==> config.mk <==
export PLATFORM = ihp-sg13g2
export DESIGN_NAME = fft_control
export DESIGN_NICKNAME = d
export VERILOG_FILES = /design/src/rtl/fft_control.sv
export SDC_FILE = /design/constraint.sdc
export NUM_CORES = 1
export LEC_CHECK = 0
export ABC_AREA = 1
export BUFFER_PORTS_ARGS = -buffer_cell sg13g2_buf_2
export CAP_MARGIN = 40
export CORE_ASPECT_RATIO = 1.75
export CORE_MARGIN = 17
export CORE_UTILIZATION = 56
export DETAILED_ROUTE_END_ITERATION = 6
export PLACE_DENSITY = 0.81
export SYNTH_ARGS = -nofsm -noshare
export SYNTH_HDL_FRONTEND = slang
export SYNTH_SLANG_ARGS = --single-unit
==> constraint.sdc <==
create_clock -name iCLK -period 2 [get_ports iCLK]
set_clock_uncertainty 0.2 [all_clocks]
set_input_delay 0.6 -clock iCLK [delete_from_list [all_inputs] [get_ports iCLK]]
set_output_delay 0.6 -clock iCLK [all_outputs]
set_load 0.1 [all_outputs]
==> src/rtl/fft_control.sv <==
// fft_control: address, bank-rotation and sequencing control for a 256-point in-place radix-4 FFT
// Ports: iCLK/iRESET (async active-low) clock and reset; iSTART starts a transform while idle;
//        oBANK_RD_ROT/oADDR_RD_0..3 bank rotation and per-bank read addresses of the current butterfly;
//        oADDR_COEF twiddle exponent for input 1; oBUT_TYPE marks the last (trivial-twiddle) stage;
//        oADDR_WR/oBANK_WR_ROT write address and rotation, PIPE_LAT cycles after the reads; oRDY idle flag.
module fft_control #(
  parameter int N_POINT  = 256,
  parameter int PIPE_LAT = 6
) (
  input  logic       iCLK,
  input  logic       iRESET,
  input  logic       iSTART,
  output logic [1:0] oBANK_RD_ROT,
  output logic [1:0] oBANK_WR_ROT,
  output logic [5:0] oADDR_RD_0,
  output logic [5:0] oADDR_RD_1,
  output logic [5:0] oADDR_RD_2,
  output logic [5:0] oADDR_RD_3,
  output logic [5:0] oADDR_WR,
  output logic [5:0] oADDR_COEF,
  output logic       oBUT_TYPE,
  output logic       oRDY
);
  localparam int NB = N_POINT / 4;
  localparam int DW = $clog2(PIPE_LAT) + 1;
  typedef enum logic [1:0] {IDLE, RUN, DRAIN} state_t;
  state_t        state_q;
  logic [1:0]    s_q;
  logic [5:0]    k_q;
  logic [DW-1:0] d_q;
  logic          rdy_q;
  logic [1:0]    rd_rot_q, wr_rot_q;
  logic [5:0]    addr_rd_q [4];
  logic [5:0]    wr_addr_q, coef_q;
  logic          type_q;
  logic          pv_q [PIPE_LAT];
  logic [5:0]    pk_q [PIPE_LAT];
  logic [1:0]    pr_q [PIPE_LAT];
  logic [5:0]    mask;
  logic [2:0]    sh;
  logic [7:0]    n [4];
  logic [1:0]    rot_d;
  logic [5:0]    addr_rd_d [4];
  logic [5:0]    coef_d;
  // Digit-sum modulo 4 of a base-4 index; the 2-bit add wraps naturally.
  function automatic logic [1:0] bank(input logic [7:0] x);
    return x[1:0] + x[3:2] + x[5:4] + x[7:6];
  endfunction
  // mask selects j (k mod Q); the bits above it are g, which lands at g*4Q after a shift by 2.
  always_comb begin
    mask = 6'd63 >> {s_q, 1'b0};
    sh = 3'd6 - {s_q, 1'b0};
    for (int m = 0; m < 4; m++)
      n[m] = {k_q & ~mask, 2'b00} | (8'(m) << sh) | {2'b00, k_q & mask};
    rot_d = bank(n[0]);
    for (int b = 0; b < 4; b++)
      addr_rd_d[b] = n[2'(b) - rot_d][7:2];
    coef_d = (k_q & mask) << {s_q, 1'b0};
  end
  always_ff @(posedge iCLK or negedge iRESET) begin
    if (!iRESET) begin
      state_q <= IDLE;
      s_q <= '0;
      k_q <= '0;
      d_q <= '0;
      rdy_q <= 1'b1;
      rd_rot_q <= '0;
      wr_rot_q <= '0;
      wr_addr_q <= '0;
      coef_q <= '0;
      type_q <= 1'b0;
      for (int b = 0; b < 4; b++) addr_rd_q[b] <= '0;
      for (int i = 0; i < PIPE_LAT; i++) begin
        pv_q[i] <= 1'b0;
        pk_q[i] <= '0;
        pr_q[i] <= '0;
      end
    end else begin
      // rdy_q gates acceptance so a start is only taken while oRDY is already high.
      rdy_q <= (state_q == IDLE) && !(rdy_q && iSTART);
      if (state_q == IDLE && rdy_q && iSTART) begin
        state_q <= RUN;
        s_q <= '0;
        k_q <= '0;
      end else if (state_q == RUN) begin
        rd_rot_q <= rot_d;
        for (int b = 0; b < 4; b++) addr_rd_q[b] <= addr_rd_d[b];
        coef_q <= coef_d;
        type_q <= (s_q == 2'd3);
        k_q <= k_q + 6'd1;
        if (k_q == 6'(NB - 1)) begin
          state_q <= DRAIN;
          d_q <= '0;
        end
      end else if (state_q == DRAIN) begin
        d_q <= d_q + 1'b1;
        if (d_q == DW'(PIPE_LAT - 1)) begin
          state_q <= (s_q == 2'd3) ? IDLE : RUN;
          s_q <= s_q + 2'd1;
          k_q <= '0;
        end
      end
      // Delay line aligned with the read registers; the write registers load PIPE_LAT edges later.
      pv_q[0] <= (state_q == RUN);
      pk_q[0] <= k_q;
      pr_q[0] <= rot_d;
      for (int i = 1; i < PIPE_LAT; i++) begin
        pv_q[i] <= pv_q[i-1];
        pk_q[i] <= pk_q[i-1];
        pr_q[i] <= pr_q[i-1];
      end
      if (pv_q[PIPE_LAT-1]) begin
        wr_addr_q <= pk_q[PIPE_LAT-1];
        wr_rot_q <= pr_q[PIPE_LAT-1];
      end
    end
  end
  assign oBANK_RD_ROT = rd_rot_q;
  assign oBANK_WR_ROT = wr_rot_q;
  assign oADDR_RD_0 = addr_rd_q[0];
  assign oADDR_RD_1 = addr_rd_q[1];
  assign oADDR_RD_2 = addr_rd_q[2];
  assign oADDR_RD_3 = addr_rd_q[3];
  assign oADDR_WR = wr_addr_q;
  assign oADDR_COEF = coef_q;
  assign oBUT_TYPE = type_q;
  assign oRDY = rdy_q;
endmodule

# --- After elaboration in Yosys (flattened, before gate mapping) ---
# Index checks and enable logic that the tools add are counted.
word_totals:
  latchBits: 0
  mem_bits_ro: 0
  ramBits: 0
  out_inout_bits: 42
  elab_cells: 122
  memories: 0
  input_bits: 3
  reg_bits: 110
classes:
  mul: 0
  bitwise_logic: 16
  addsub: 11
  n_eq_ne: 8
  div: 0
  order_cmp: 4
  muxes: 29
  n_shift: 6
  n_reduce_logical: 16
op_table:
  columns: ["operator", "n"]
  rows:
  - ["binary-select mux 8 bit (select 2 bit)", 4]
  - ["2-to-1 mux 8 bit", 8]
  - ["bitwise OR 8 x 6 -> 8 bit", 4]
  - ["bitwise OR 8 bit", 4]
  - ["2-to-1 mux 6 bit", 4]
  - ["2-to-1 mux 2 bit", 9]
  - ["<< shifter 1 x 3 -> 8 bit, first input constant", 2]
  - ["<< shifter 2 x 3 -> 8 bit, first input constant", 2]
  - ["AND 6 bit", 2]
  - [">= comparator 3 bit, second input constant", 4]
  - ["2-to-1 mux 4 bit", 3]
  - ["inverter 2 -> 3 bit", 4]
  - ["AND reduction 3 bit", 3]
  - ["adder 2 bit", 3]
  - ["adder 6 x 1 -> 6 bit, second input constant", 1]
  - ["equality test 6 bit, second input constant", 1]
  - ["inverter 6 bit", 1]
  - ["nonzero test 2 bit", 3]
  - ["nonzero test 3 bit", 2]
  - ["<< shifter 6 x 3 -> 6 bit", 1]
  - [">> shifter 6 x 3 -> 6 bit, first input constant", 1]
  - ["adder 4 x 1 -> 4 bit, second input constant", 1]
  - ["equality test 2 bit, second input constant", 2]
  - ["equality test 4 x 3 -> 1 bit, second input constant", 1]
  - ["13 further kinds", 20]

# --- Depth between registers and ports, before layout ---
# Gate-level depths: netlist of run 1.
depth:
  word_depth: 13
  depth_mapped: 16
  ltp_nobuf: 16

# --- Worst setup path before layout of run 1 ---
# No wires, ideal clock.
synth_path:
  path_kind: "reg2out"
  startpoint: "register oADDR_RD_1[0] (netlist name)"
  endpoint: "output oADDR_RD_3[0]"
  required_time_ns: 1.200
  arrival_ns: 0.872
  slack_ns: 0.328
  stages_incl_launch_ff: 2
  n_path_buf: 1
  path_cell_list: "dfrbpq_1 > buf_1"
synth_rtl:
  columns: ["item", "line_no", "text"]
  rows:
  - ["end, declared", "18", "output logic [5:0] oADDR_RD_3,"]

# --- Final worst setup path of run 1 ---
layout_path:
  startpoint: "register s_q[1]"
  endpoint: "register addr_rd_q, in the netlist oADDR_RD_0[3]"
layout_via:
  elab_chain_len: 13
  word_cells_on_any_way: 25
  cone_classes: "add/sub: 5; shift: 5; mux: 3; bitwise: 12"
layout_lines:
  columns: ["item", "line_no", "text"]
  rows:
  - ["start, declared", "28", "logic [1:0] s_q;"]
  - ["start signal, assigned", "99", "s_q <= s_q + 2'd1;"]
  - ["branches (longest 4 deep; another with subtractor 3 bit)", null, null]
  - ["bitwise OR 8 x 6 -> 8 bit (*)", "54", "n[m] = {k_q & ~mask, 2'b00} | (8'(m) << sh) | {2'b00, k_q & mask};"]
  - ["adder 2 bit (2 in a row)", "47", "return x[1:0] + x[3:2] + x[5:4] + x[7:6];"]
  - ["adder 2 bit (*)", "47", null]
  - ["net rot_d[0]", "42", "logic [1:0] rot_d;"]
  - ["subtractor 1 x 2 -> 2 bit (*)", "57", "addr_rd_d[b] = n[2'(b) - rot_d][7:2];"]
  - ["inverter 2 -> 3 bit (not written as such) (*)", "57", null]
  - ["binary-select mux 8 bit (select 2 bit) (*)", "57", null]
  - ["2-to-1 mux 8 bit (not written as such) (*) (2 in a row)", "57", null]
  - ["end, declared", "33", "logic [5:0] addr_rd_q [4];"]
# Mark *: on every way through the listed nets, which the timed path passes. The select of a mux whose other input is x is not followed.
# A chain may end at the register's enable or synchronous reset.

==> impl.org, run 1 <==
** Status
- Result of the run :: finished with violations
- The checks that failed: hold timing, fanout limit.

** STA
- Worst slew margin :: 85.8%
- The number of max-fanout violations in the final report is 1.
- Setup violations remaining at the end of the flow were counted as 0.
- After layout, the worst setup slack is 275 ps.
- The hold violation count in the final report was 7.
- Final worst path period share :: 86.2%
- Static timing analysis puts the maximum clock frequency at 0.580 GHz.
- Final hold analysis gives a worst-case slack of -3.55 ps.
- Unrepaired setup endpoints after global routing :: false
- The max-slew violation count was 0.
- At the pin with the least slew margin, the transition time is 355 ps.
- Clock period minus final worst setup slack :: 1720 ps
- After routing, the total negative slack on setup checks comes to 0 ps.

** Worst setup path
- Crit path capture type :: flip-flop
- At the worst endpoint, the arrival time is 1690 ps.
- Of all nets on the critical path, the largest fanout is 7.
- Required time at the worst-slack endpoint :: 1970 ps
- Crit path cell chain :: inv_1 -> nand2_1 -> nand2_1 -> nand2_1 -> xnor2_1 -> nand2b_1 -> nand2_2 -> inv_4 -> nand3_1 -> nand2_2 -> nand2_1 -> a22oi_1
- The kind of cell with the highest combined delay along the critical path is simple AND/OR/NAND/NOR gates.
- Worst Setup Path Type :: flip-flop to flip-flop
- Crit path launch type :: flip-flop
- Path length in cells of the critical path :: 12
- The cell that appears most often on the critical path is sg13g2_nand2_1.
- The number of cells on the worst reg-to-reg path is 12.
- Buffering stage count on the worst path with inverters included :: 2
- Slowest stage cell on the critical path :: sg13g2_dfrbpq_1
- In this design, the stage delay of the slowest critical-path cell is 240 ps.

** Final layout
- Area growth from synthesis to layout :: 23.0%
- Cells fill 71.8% of the core in the end.
- # nets final :: 443
- Antenna Cells :: 0
- After the flow finishes, the layout carries non-filler instances totaling 446.
- The finished cells cover 0.00871 mm2.
- Fraction of final layout cells with drive strength greater than 1 :: 17.9%

** Floorplanning
- The floorplan step defined a die boundary enclosing 0.0218 mm2.
- Pin placement for this block handled 45 I/O pins.
- Die Span Y :: 183 um
- Core area :: 0.0121 mm2
- Starting density of the core :: 58.4%
- Across the placement rows, the number of tap cells is 0.
- The die is 119 um wide.
- In this run the core area contains 38 standard-cell rows.

** Drt
- After detailed routing, the number of remaining DRC violations is 0.
- Total via count in the routed design :: 2,671
- Dividing the detail-routed via count by the number of cells gives 5.99.
- Total Routed Length :: 11,400 um
- DRC marker count from the first detailed-route iteration :: 195
- Before antenna repair, the detailed router went through 4 iterations.
- Once detail routing completed, the nets flagged for antenna violations numbered 0.
- After detailed routing, the average wire length per cell comes to 25.7 um.

** Placed design
- Post-place setup slack :: 268 ps
- Detailed placement ended at an HPWL of 8280 um.
- Number of instances in the placed design :: 401
- Input and output buffers added on the ports amount to 44.
- Last weighted congestion value of the routability-driven placer :: 0.488
- Placed instance area :: 0.00760 mm2

** CTS
- Root Buffer Master :: sg13g2_buf_8
- Post-CTS repair changed the size of 0 cells.
- Clock latency on the worst-skew pair, taken at its later pin, is 290 ps.
- Once the clock tree was built, the setup fixing pass inserted 0 buffers.
- TritonCTS clock tree :: done
- Buffers inserted to repair hold after CTS numbered 20.
- The number of clock buffers added by TritonCTS is 17.
- CTS clock-pin slew for the worst setup and hold paths :: 30 ps
- H-tree depth :: 4
- Max clock buf depth :: 2
- Number of sinks on the clock net :: 104

** Worst hold path
- Worst min-delay path class :: flip-flop to flip-flop
- The worst hold path passes through 0 cells.

** Synthesis
- Post-synth net total :: 343
- After synthesis, the cell types taking the most area are sg13g2_dfrbpq_1, sg13g2_nand2_1, sg13g2_inv_1.
- Synthesis handed over a netlist of 340 instances.
- Average footprint of a synthesized cell :: 20.8 um2
- Fraction of synthesized cell area taken by the top area cell type :: 71.9%
- Synth unique cells :: 21
- Post-synthesis sequential area ratio :: 71.9%
- Summed instance area of the synthesized netlist :: 0.00709 mm2
- Cell type contributing the most total cell area after synthesis :: sg13g2_dfrbpq_1
- Flip-flop and latch count after synthesis :: 104
- Synth warn :: 1

** GRT
- The number of global-route vias before repair is 2,665.
- Total global routing overflow :: 0
- Global-route wire length before repair :: 18,500 um
- Entering global routing, the biggest net connects 17 pins.
- The number of antenna violations at the first check in global routing was 0.
- In the global route stage, overall resource usage came out at 7.73%.

** Pwr
- Total leakage power :: 289 nW
- Power consumption :: 4.49 mW
- Power density cells :: 516 mW/mm2
- Max VDD drop :: 4080 uV

** Job
- Across the run, the number of max-cap violations was 0.
-- Yosys cell counts, drive strengths merged --
master  instances
dfrbpq        104
nand2          55
inv            49
nor2           28
o21ai          27
a21oi          22
nand3          12
buf            11
a22oi           9
mux2            8
nor3            5
xnor2           5
a21o            3
nand2b          1
nor4            1
-- metal layers --
layer,global-route usage [%],vias to the layer above,routed length (um)
Metal5,0,-,0
Metal3,9.59,67,3980
Metal2,22.8,1216,7080
Metal4,0,0,386
Metal1,-,1388,-
-- cell usage in the layout, fill, tap and decap left out --
cell	netlist	routed
sg13g2_nand2_1	47	47
sg13g2_inv_4	1	1
sg13g2_a21oi_1	22	22
sg13g2_nand2_2	8	8
sg13g2_xnor2_1	5	5
sg13g2_inv_1	45	53
sg13g2_nor4_1	1	1
sg13g2_mux2_1	8	8
sg13g2_nand3_1	12	12
sg13g2_a22oi_1	9	9
sg13g2_buf_1	9	23
sg13g2_buf_16	0	16
sg13g2_a21o_1	3	3
sg13g2_dlygate4sd3_1	0	20
sg13g2_nor2_1	26	26
sg13g2_buf_8	1	1
sg13g2_buf_2	0	49
sg13g2_dfrbpq_1	104	104
sg13g2_nor3_1	5	5
sg13g2_nand2b_1	1	1
sg13g2_inv_2	3	3
sg13g2_o21ai_1	27	27
sg13g2_nor2_2	2	2
-- power breakdown --
| group | total [mW] | internal (mW) | switching, mW |
|---|---|---|---|
| Clock | 1.79 | 1.21 | 0.577 |
| Sequential | 2.67 | 2.67 | 0 |
| Combinational | 0.0363 | 0.00751 | 0.0287 |
-- path summary, 6_finish.rpt --
kind,slack (ps),to,from
min in group asynchronous,350,pk_q[12],iRESET
max,280,oADDR_RD_0[3],s_q[1]
min,-4,pr_q[4],pr_q[6]
min reg2reg,-4,pr_q[4],pr_q[6]
max in group asynchronous,770,pk_q[2],iRESET
max reg2reg,280,oADDR_RD_0[3],s_q[1]
-- kinds of logic (layout without fill, tap and decap cells) --
family          Yosys count  count (layout)  share of synthesized area (%)
flops                   104             104                           71.9
simple gates            102             102                           11.5
compound gates           61              61                           8.19
buf+inv                  60             166                           5.38
mux                       8               8                           2.05
xor+xnor                  5               5                           1.02
-- area by class of cell --
cell class | instances | area [um2]
Multi-Input combinational cell | 176 | 1610
Inverter | 49 | 278
Timing Repair Buffer | 92 | 938
Fill cell | 501 | 3420
Clock buffer | 17 | 749
Clock inverter | 8 | 43.5
Sequential cell | 104 | 5090
-- worst reg2reg max path, stage delays in order, from the launching register on --
cell and delay (ps):
sg13g2_dfrbpq_1 240, sg13g2_inv_1 100, sg13g2_nand2_1 80, sg13g2_nand2_1 60, sg13g2_nand2_1 100, sg13g2_xnor2_1 190
sg13g2_nand2b_1 150, sg13g2_nand2_2 80, sg13g2_inv_4 50, sg13g2_nand3_1 130, sg13g2_nand2_2 90, sg13g2_nand2_1 60
sg13g2_a22oi_1 70
-- state kept, by name, summed over array words and instances (netlist names) --
register and flops:
state_q 2, oRDY 1, oBANK_WR_ROT 2, d_q 4, pk_q 36, k_q 6
oADDR_WR 6, oADDR_RD_1 6, oBUT_TYPE 1, pr_q 12, oADDR_RD_0 6, s_q 2
oBANK_RD_ROT 2, oADDR_RD_3 3, oADDR_RD_2 3, pv_q 6, oADDR_COEF 6
(Power assumes the default switching activity.)
==> inputs of run 2 (changes only) <==
- CORE_UTILIZATION: 56 -> 60
- PLACE_DENSITY: 0.81 -> 0.86
- clock period: 2 -> 2.22 ns (I/O delays scaled with it)
==> run 2 against run 1 <==
- the run still ends with hold timing, fanout limit unresolved
- sequential power shrank 9.7%
- wire length is 0.73% higher
- maximum frequency down 4.8%
- worst hold slack hardly changed
- sequential cell count did not move
- via count grew 2.4%
- die area is 5.1% lower
- core utilization is 5.3 points higher
- non-clock buffer count up 7
- count of clock-buffer cells in the layout is the same
- largest power group unchanged
==> impl.org, run 2 (same netlist as run 1, synthesis figures left out) <==
** Status
- Result of the run: finished with violations (unchanged).
- Violated checks :: hold timing, fanout limit (unchanged)

** Worst setup path
- The critical path arrival is 1770 ps (was 1690 ps).
- Depth of the most critical reg-to-reg path :: 13 (was 12)
- Worst reg2reg path startpoint :: s_q[1] (unchanged)
- The capturing element type of the critical path is a flip-flop (unchanged).
- The startpoint type of the worst setup path is a flip-flop (unchanged).
- The data required time at the worst endpoint was 2180 ps (was 1970 ps).
- CP max FO :: 8 (was 7)
- Worst Setup Path Type :: flip-flop to flip-flop (unchanged)
- The startpoint of the worst setup timing path was s_q[1] (unchanged).

** Floorplanning
- The y dimension of the die came to 178 um (was 183 um).
- The number of tap cells inserted came to 0 (unchanged).
- Core area :: 0.0114 mm2 (was 0.0121 mm2)
- The effective utilization at floorplan is 62.1% (was 58.4%).
- The overall die width came to 116 um (was 119 um).
- Standard-cell row count :: 37 (was 38)
- The die outline area was 0.0206 mm2 (was 0.0218 mm2).
- The number of ports placed on the die boundary came to 45 (unchanged).

** STA
- The worst slew margin relative to its limit is 88.3% (was 85.8%).
- Final worst path period share :: 81.6% (was 86.2%)
- The total negative slack for setup checks was 0 ps (unchanged).
- The hold violation count in the final report was 8 (was 7).
- The number of failing setup endpoints in the final timing report came to 0 (unchanged).
- The hold slack came to -3.17 ps (was -3.55 ps).
- The worst setup slack after layout was 409 ps (was 275 ps).
- Clock period minus final worst setup slack :: 1810 ps (was 1720 ps)
- Max-fanout violation count :: 1 (unchanged)
- The fmax is 0.552 GHz (was 0.580 GHz).
- Unrepaired setup endpoints after global routing: false (unchanged).
- Slew of the pin with the lowest slew margin :: 294 ps (was 355 ps)
- Max-slew violations :: 0 (unchanged)

** GRT
- Global-route wire length before repair :: 18,300 um (was 18,500 um)
- Total track usage :: 8.20% (was 7.73%)
- Pin count of the biggest net entering global routing :: 17 (unchanged)
- Vias in the first global route :: 2,606 (was 2,665)
- The Metal2 demand-to-capacity share in global routing is 25.6% (was 22.8%).
- The layer with the highest usage after global routing was Metal2 (unchanged).
- The number of antenna violations at the first check in global routing was 0 (unchanged).
- The global-route track usage on Metal4 came to 0.141% (was 0%).
- Total global routing overflow :: 0 (unchanged)
- The Metal3 track utilization from global routing was 9.55% (was 9.59%).

** CTS
- Worst-Skew Late Latency :: 290 ps (about the same)
- Postcts setup bufs :: 0 (unchanged)
- TritonCTS clock tree :: done (unchanged)
- The clock net sink count was 104 (unchanged).
- The worst-case clock buffer depth is 2 (unchanged).
- The cell at the root of the clock tree was sg13g2_buf_8 (unchanged).
- The H-tree level count came to 4 (unchanged).
- The total clock buffers created by CTS is 17 (unchanged).
- CTS clock-pin slew for the worst setup and hold paths :: 30 ps (about the same)
- The post-cts sizing count was 0 (unchanged).

** Job
- The total of max-cap violations came to 0 (unchanged).

** Placed design
- The global placement routability congestion came to 0.489 (was 0.488).
- The HPWL reported at the end of detailed placement is 8050 um (was 8280 um).
- Post-place setup slack :: 421 ps (was 268 ps)
- Number of instances in the placed design :: 404 (was 401)
- The number of input and output port buffers inserted came to 44 (unchanged).

** Final layout
- Largest registers: pk_q (36), pr_q (12) (unchanged).
- The number of flip-flops under the largest register name came to 36 (unchanged).
- Most flop-heavy register :: pk_q (unchanged)
- Commonest cells after routing, fill and taps aside: sg13g2_dfrbpq_1, sg13g2_inv_1, sg13g2_nand2_1, sg13g2_buf_2, sg13g2_buf_1 (was sg13g2_dfrbpq_1, sg13g2_inv_1, sg13g2_buf_2, sg13g2_nand2_1, sg13g2_o21ai_1).
- The area of all sequential standard cells is 0.00509 mm2 (unchanged).
- Filler Cells Inserted :: 420 (was 501)
- The multi-input gate area in the final layout came to 0.00161 mm2 (unchanged).
- # nets final :: 450 (was 443)
- The synthesis-to-finish area growth was 24.1% (was 23.0%).
- Fraction of final layout cells with drive strength greater than 1 :: 17.0% (was 17.9%)
- Non-Filler Instances :: 453 (was 446)
- Core Util, Final :: 77.1% (was 71.8%)
- The leading cell type in the layout, fill and taps excluded was sg13g2_dfrbpq_1 (unchanged).
- Antenna Cells :: 0 (unchanged)

** Worst hold path
- The count of cells along the worst hold path was 0 (unchanged).
- The startpoint of the lowest-slack hold path is pr_q[2] (was pr_q[6]).
- Worst min-delay path class :: flip-flop to flip-flop (unchanged)

** Drt
- The total via count after detailed routing came to 2,734 (was 2,671).
- The post-detailed-route DRC marker count was 0 (unchanged).
- Antenna violation net count after detailed routing :: 0 (unchanged)
- Routed wirelength normalized by instance count :: 25.4 um (was 25.7 um)
- Total Routed Length :: 11,500 um (was 11,400 um)
- The violation count after the first detailed-route iteration was 164 (was 195).
- The total iterations of the first detailed-routing run is 4 (unchanged).
- The number of vias per cell was 6.04 (was 5.99).

** Pwr
- Power density cells :: 460 mW/mm2 (was 516 mW/mm2)
- Total leakage power :: 244 nW (was 289 nW)
- The worst vdd rail ir drop was 3650 uV (was 4080 uV).
- The power after layout is 4.04 mW (was 4.49 mW).
-- run 2: cell count changes in the layout (fill, tap and decap cells not counted) --
cell                  delta
sg13g2_buf_1             +6
sg13g2_buf_2             -3
sg13g2_dlygate4sd3_1     +4
-- run 2: layer usage --
layer | wire length, um | up-vias | share of wire, %
Metal1 | - | 1400 | -
Metal2 | 6660 | 1217 | 58
Metal4 | 780 | 0 | 6.8
Metal5 | 0 | - | 0
Metal3 | 4090 | 117 | 35
-- run 2: worst max-delay path, stage by stage (launching register included) --
cell and delay [ps]:
sg13g2_dfrbpq_1 250, sg13g2_nor2_2 100, sg13g2_buf_1 180, sg13g2_nand2_2 90, sg13g2_nand2_2 70, sg13g2_xnor2_1 160, sg13g2_nand2b_1 130, sg13g2_nand2_2 90
sg13g2_inv_4 50, sg13g2_nand3_1 130, sg13g2_nand2_2 90, sg13g2_inv_2 40, sg13g2_nand2_1 30, sg13g2_a21oi_1 80
-- run 2: where the power goes --
group	internal [mW]	switching, mW	total (mW)
Combinational	0.00692	0.0258	0.0327
Clock	1.09	0.518	1.61
Sequential	2.41	0	2.41
-- run 2: final timing paths --
| kind | to | slack [ps] |
|---|---|---|
| setup / recovery | oADDR_RD_2[3] | 410 |
| hold reg to reg | pr_q[0] | -3 |
| max in group asynchronous | pk_q[10] | 880 |
| hold / removal | pr_q[0] | -3 |
| min in group asynchronous | oADDR_RD_0[0] | 430 |
| setup reg to reg | oADDR_RD_2[3] | 410 |
-- run 2: through the flow --
step,area (um2),hold slack (ps)
floorplan,7090,-16.4
global placement,7610,-14.3
detailed placement,7610,-15.8
CTS,8760,0.303
global route,8800,1.02
finish,8800,-3.17
-- run 2: repair_timing --
action / in CTS / in global routing
hold buffers: 22 / 2
endpoints found under the setup margin: 0 / 0
hold endpoints to repair: 22 / 2
-- run 2: cell type report --
type                       count  area share, %
inverter                      49           3.16
timing repair buffer          99           11.6
clock inverter                 8          0.495
sequential                   104           57.9
multi-input combinational    176           18.3
clock buffer                  17           8.52
==> inputs of run 3 (changes only) <==
- CORE_UTILIZATION: 60 -> 56
- PLACE_DENSITY: 0.86 -> 0.81
- clock period: 2.22 -> 1.7 ns (I/O delays scaled with it)
==> run 3 against run 2 <==
- the run ends with hold timing, fanout limit, setup timing unresolved
- via count rose by 4.4%
- die area rose by 5.4%
- worst hold slack got worse by 2.6 ps
- clock power rose by 31%
- total power rose by 31%
- critical path depth did not move
- design area rose by 2.9%
- global-route usage rose by 0.21 points
- cell count rose by 3.5%
- setup slack got worse by 470 ps
- sequential cell count did not move
- critical path type unchanged
- highest routed layer unchanged
==> impl.org, run 3 (same netlist as run 1, synthesis figures left out) <==
** Status
- Result of the run :: finished with violations (unchanged)
- Violated checks :: hold timing, fanout limit, setup timing (was hold timing, fanout limit)

** Final layout
- The final cell count without fillers came to 469 (was 453).
- Design area :: 0.00906 mm2 (was 0.00880 mm2)
- The count of antenna diodes in the layout came to 0 (unchanged).
- The core occupancy in the finished layout came to 74.6% (was 77.1%).
- The number of nets in the layout was 466 (was 450).
- Most flop-heavy register :: pk_q (unchanged)
- The synthesis-to-finish area growth came to 27.8% (was 24.1%).
- Largest registers :: pk_q (36), pr_q (12) (unchanged)
- The number of flip-flops under the largest register name is 36 (unchanged).
- Commonest cells after routing, fill and taps aside: sg13g2_dfrbpq_1, sg13g2_inv_1, sg13g2_buf_2, sg13g2_nand2_1, sg13g2_buf_1 (was sg13g2_dfrbpq_1, sg13g2_inv_1, sg13g2_nand2_1, sg13g2_buf_2, sg13g2_buf_1).
- Most common cell after layout, fill and taps aside :: sg13g2_dfrbpq_1 (unchanged)
- Fraction of final layout cells with drive strength greater than 1 :: 20.7% (was 17.0%)

** STA
- The fmax came to 0.568 GHz (was 0.552 GHz).
- Setup TNS :: -253 ps (was 0 ps)
- Max-fanout violation count :: 1 (unchanged)
- Final setup fails :: 8 (was 0)
- Worst hold margin :: -5.77 ps (was -3.17 ps)
- Worst slew margin :: 90.4% (was 88.3%)
- The post-route fraction of the period consumed by the critical path was 104% (was 81.6%).
- Unrepaired setup endpoints after global routing :: true (was false)
- Max-slew violations :: 0 (unchanged)
- Hold Violations, Final :: 8 (unchanged)
- Slew of the pin with the lowest slew margin :: 240 ps (was 294 ps)
- The time the final worst path needs with I/O delays and setup was 1760 ps (was 1810 ps).
- Fin worst setup slack :: -61.1 ps (was 409 ps)

** Worst setup path
- Depth of the most critical reg-to-reg path :: 13 (unchanged)
- Slowest stage cell on the critical path :: sg13g2_dfrbpq_2 (was sg13g2_dfrbpq_1)
- The startpoint type of the worst setup path is a flip-flop (unchanged).
- The minimum setup slack among reg-to-reg paths was -60 ps (was 410 ps).
- The sum of buffers and inverters on the critical path came to 3 (unchanged).
- Max stage delay on crit path :: 220 ps (was 250 ps)
- Crit path cell chain: inv_2 -> nand2_1 -> xnor2_1 -> xnor2_1 -> xnor2_1 -> inv_2 -> nand2_2 -> nand2_2 -> nand2_2 -> nand2_2 -> inv_2 -> nand2_1 -> a21oi_1 (was nor2_2 -> buf_1 -> nand2_2 -> nand2_2 -> xnor2_1 -> nand2b_1 -> nand2_2 -> inv_4 -> nand3_1 -> nand2_2 -> inv_2 -> nand2_1 -> a21oi_1).
- The cell family with the largest share of critical-path delay is XOR/XNOR gates (was simple AND/OR/NAND/NOR gates).
- The critical path arrival was 1720 ps (was 1770 ps).
- Crit path capture type :: flip-flop (unchanged)
- Worst Setup Path Type :: flip-flop to flip-flop (unchanged)
- End of the worst register-to-register path :: oADDR_RD_2[3] (unchanged)
- Worst setup startpoint :: s_q[1] (unchanged)
- The cell repeated most along the worst path is sg13g2_nand2_2 (unchanged).
- The highest net fanout along the worst path came to 7 (was 8).
- Worst reg2reg path startpoint :: s_q[1] (unchanged)
- The data required time at the worst endpoint came to 1660 ps (was 2180 ps).

** CTS
- H-tree depth :: 4 (unchanged)
- CTS clock-pin slew for the worst setup and hold paths :: 30 ps (about the same)
- Worst-Skew Late Latency :: 300 ps (was 290 ps)
- The total clock buffers created by CTS came to 17 (unchanged).
- The worst-case clock buffer depth came to 2 (unchanged).
- TritonCTS clock tree :: done (unchanged)
- The cell at the root of the clock tree is sg13g2_buf_8 (unchanged).
- Number of sinks on the clock net :: 104 (unchanged)

** GRT
- The overall fraction of global-route tracks in use was 8.41% (was 8.20%).
- The global-route congestion overflow total came to 0 (unchanged).
- Pin count of the biggest net entering global routing :: 17 (unchanged)
- The number of antenna violations at the first check in global routing came to 0 (unchanged).
- The number of global-route vias before repair is 2,810 (was 2,606).
- Global-route wire length before repair :: 19,700 um (was 18,300 um)

** Worst hold path
- The type of the worst min-delay path was flip-flop to flip-flop (unchanged).
- The endpoint of the worst hold-timing path was pk_q[1] (was pr_q[0]).
- The count of cells along the worst hold path is 0 (unchanged).
- Origin of the worst min-delay path :: pk_q[7] (was pr_q[2])

** Floorplanning
- Number of I/O pins :: 45 (unchanged)
- The y dimension of the die is 183 um (was 178 um).
- The area inside the core boundary was 0.0121 mm2 (was 0.0114 mm2).
- The number of tap cells inserted is 0 (unchanged).
- Die extent in x :: 119 um (was 116 um)
- Standard-cell row count :: 38 (was 37)
- The die outline area was 0.0218 mm2 (was 0.0206 mm2).
- Starting density of the core :: 58.4% (was 62.1%)

** Job
- The total of max-cap violations came to 0 (unchanged).

** Placed design
- Placed instance area :: 0.00769 mm2 (was 0.00761 mm2)
- Count of port buffers added during placement :: 44 (unchanged)
- Number of instances in the placed design :: 407 (was 404)
- Post-place setup slack :: 26.7 ps (was 421 ps)
- The HPWL reported at the end of detailed placement came to 8430 um (was 8050 um).
- The global placement routability congestion came to 0.488 (was 0.489).

** Drt
- The Metal2 layer wirelength in the final routing was 7700 um (was 6660 um).
- DRC marker count from the first detailed-route iteration :: 193 (was 164)
- The average wire per standard cell was 27.0 um (was 25.4 um).
- The remaining number of nets flagged by the antenna check after routing was 0 (unchanged).
- The number of vias per cell is 6.09 (was 6.04).
- The highest layer used for signal routing is Metal4 (unchanged).
- The total via count after detailed routing was 2,854 (was 2,734).
- The total length of routed Metal3 wires is 4240 um (was 4090 um).
- Total Routed Length :: 12,700 um (was 11,500 um)
- DRC errors left :: 0 (unchanged)
- Sum of Metal4 wire segment lengths after detailed routing :: 730 um (was 780 um)
- The total iterations of the first detailed-routing run came to 4 (unchanged).

** Pwr
- The leakage power was 274 nW (was 244 nW).
- Net Sw Power :: 0.722 mW (was 0.543 mW)
- The combinational cell fraction of total power is 0.9% (was 0.8%).
- The cell area power density is 586 mW/mm2 (was 460 mW/mm2).
- The switching power as a share of total power came to 13.6% (was 13.4%).
- The internal power contribution is 4.58 mW (was 3.50 mW).
- Power consumption :: 5.30 mW (was 4.04 mW)
- Proportion of power drawn by the clock network :: 39.8% (was 39.7%)
- Part of the total power dissipated in sequential elements :: 59.3% (was 59.5%)
- Max VDD drop :: 3170 uV (was 3650 uV)
-- run 3: cell types whose count changed in the layout (fill, tap and decap cells not counted), moves of 4 or more --
cell	delta
sg13g2_nand2_1	-5
sg13g2_nand2_2	+5
sg13g2_dlygate4sd3_1	+4
sg13g2_buf_1	+5
-- run 3: repair_timing --
action / CTS / global route
gates resized for setup: 0 / 13
hold endpoints to repair: 28 / 0
hold buffers: 28 / 0
pin swaps: 0 / 9
setup buffers: 1 / 8
setup endpoints to repair: 4 / 18
-- run 3: layout make-up --
class / instances / area (um2)
Clock inverter: 8 / 43.5
Multi-Input combinational cell: 176 / 1650
Fill cell: 474 / 3080
Timing Repair Buffer: 115 / 1230
Sequential cell: 104 / 5100
Inverter: 49 / 281
Clock buffer: 17 / 749
-- run 3: power by group through the flow --
stage | combinational, mW | sequential, mW | clock [mW]
5_1_grt | 0.0547 | 3.14 | 2.22
6_report | 0.0503 | 3.14 | 2.11
4_1_cts | 0.0499 | 3.14 | 2.13
3_3_place_gp | 0.0475 | 3.17 | 0
3_5_place_dp | 0.0497 | 3.17 | 0
2_1_floorplan | 0.000270 | 3.17 | 0
-- run 3: worst max path at each step --
stage,endpoint,depth (start not counted),slack [ps]
after global routing,oADDR_RD_2[3],12,-140
after detailed placement,oADDR_RD_2[1],16,30
after floorplan,oADDR_RD_3[0],1,120
after CTS,oADDR_RD_2[5],16,9
after global placement,d_q[1],10,110
final,oADDR_RD_2[3],13,-60
-- run 3: per-layer routing --
| layer | global-route usage [%] | vias up |
|---|---|---|
| Metal1 | - | 1433 |
| Metal3 | 10.0 | 110 |
| Metal5 | 0 | - |
| Metal2 | 24.9 | 1311 |
| Metal4 | 0.426 | 0 |
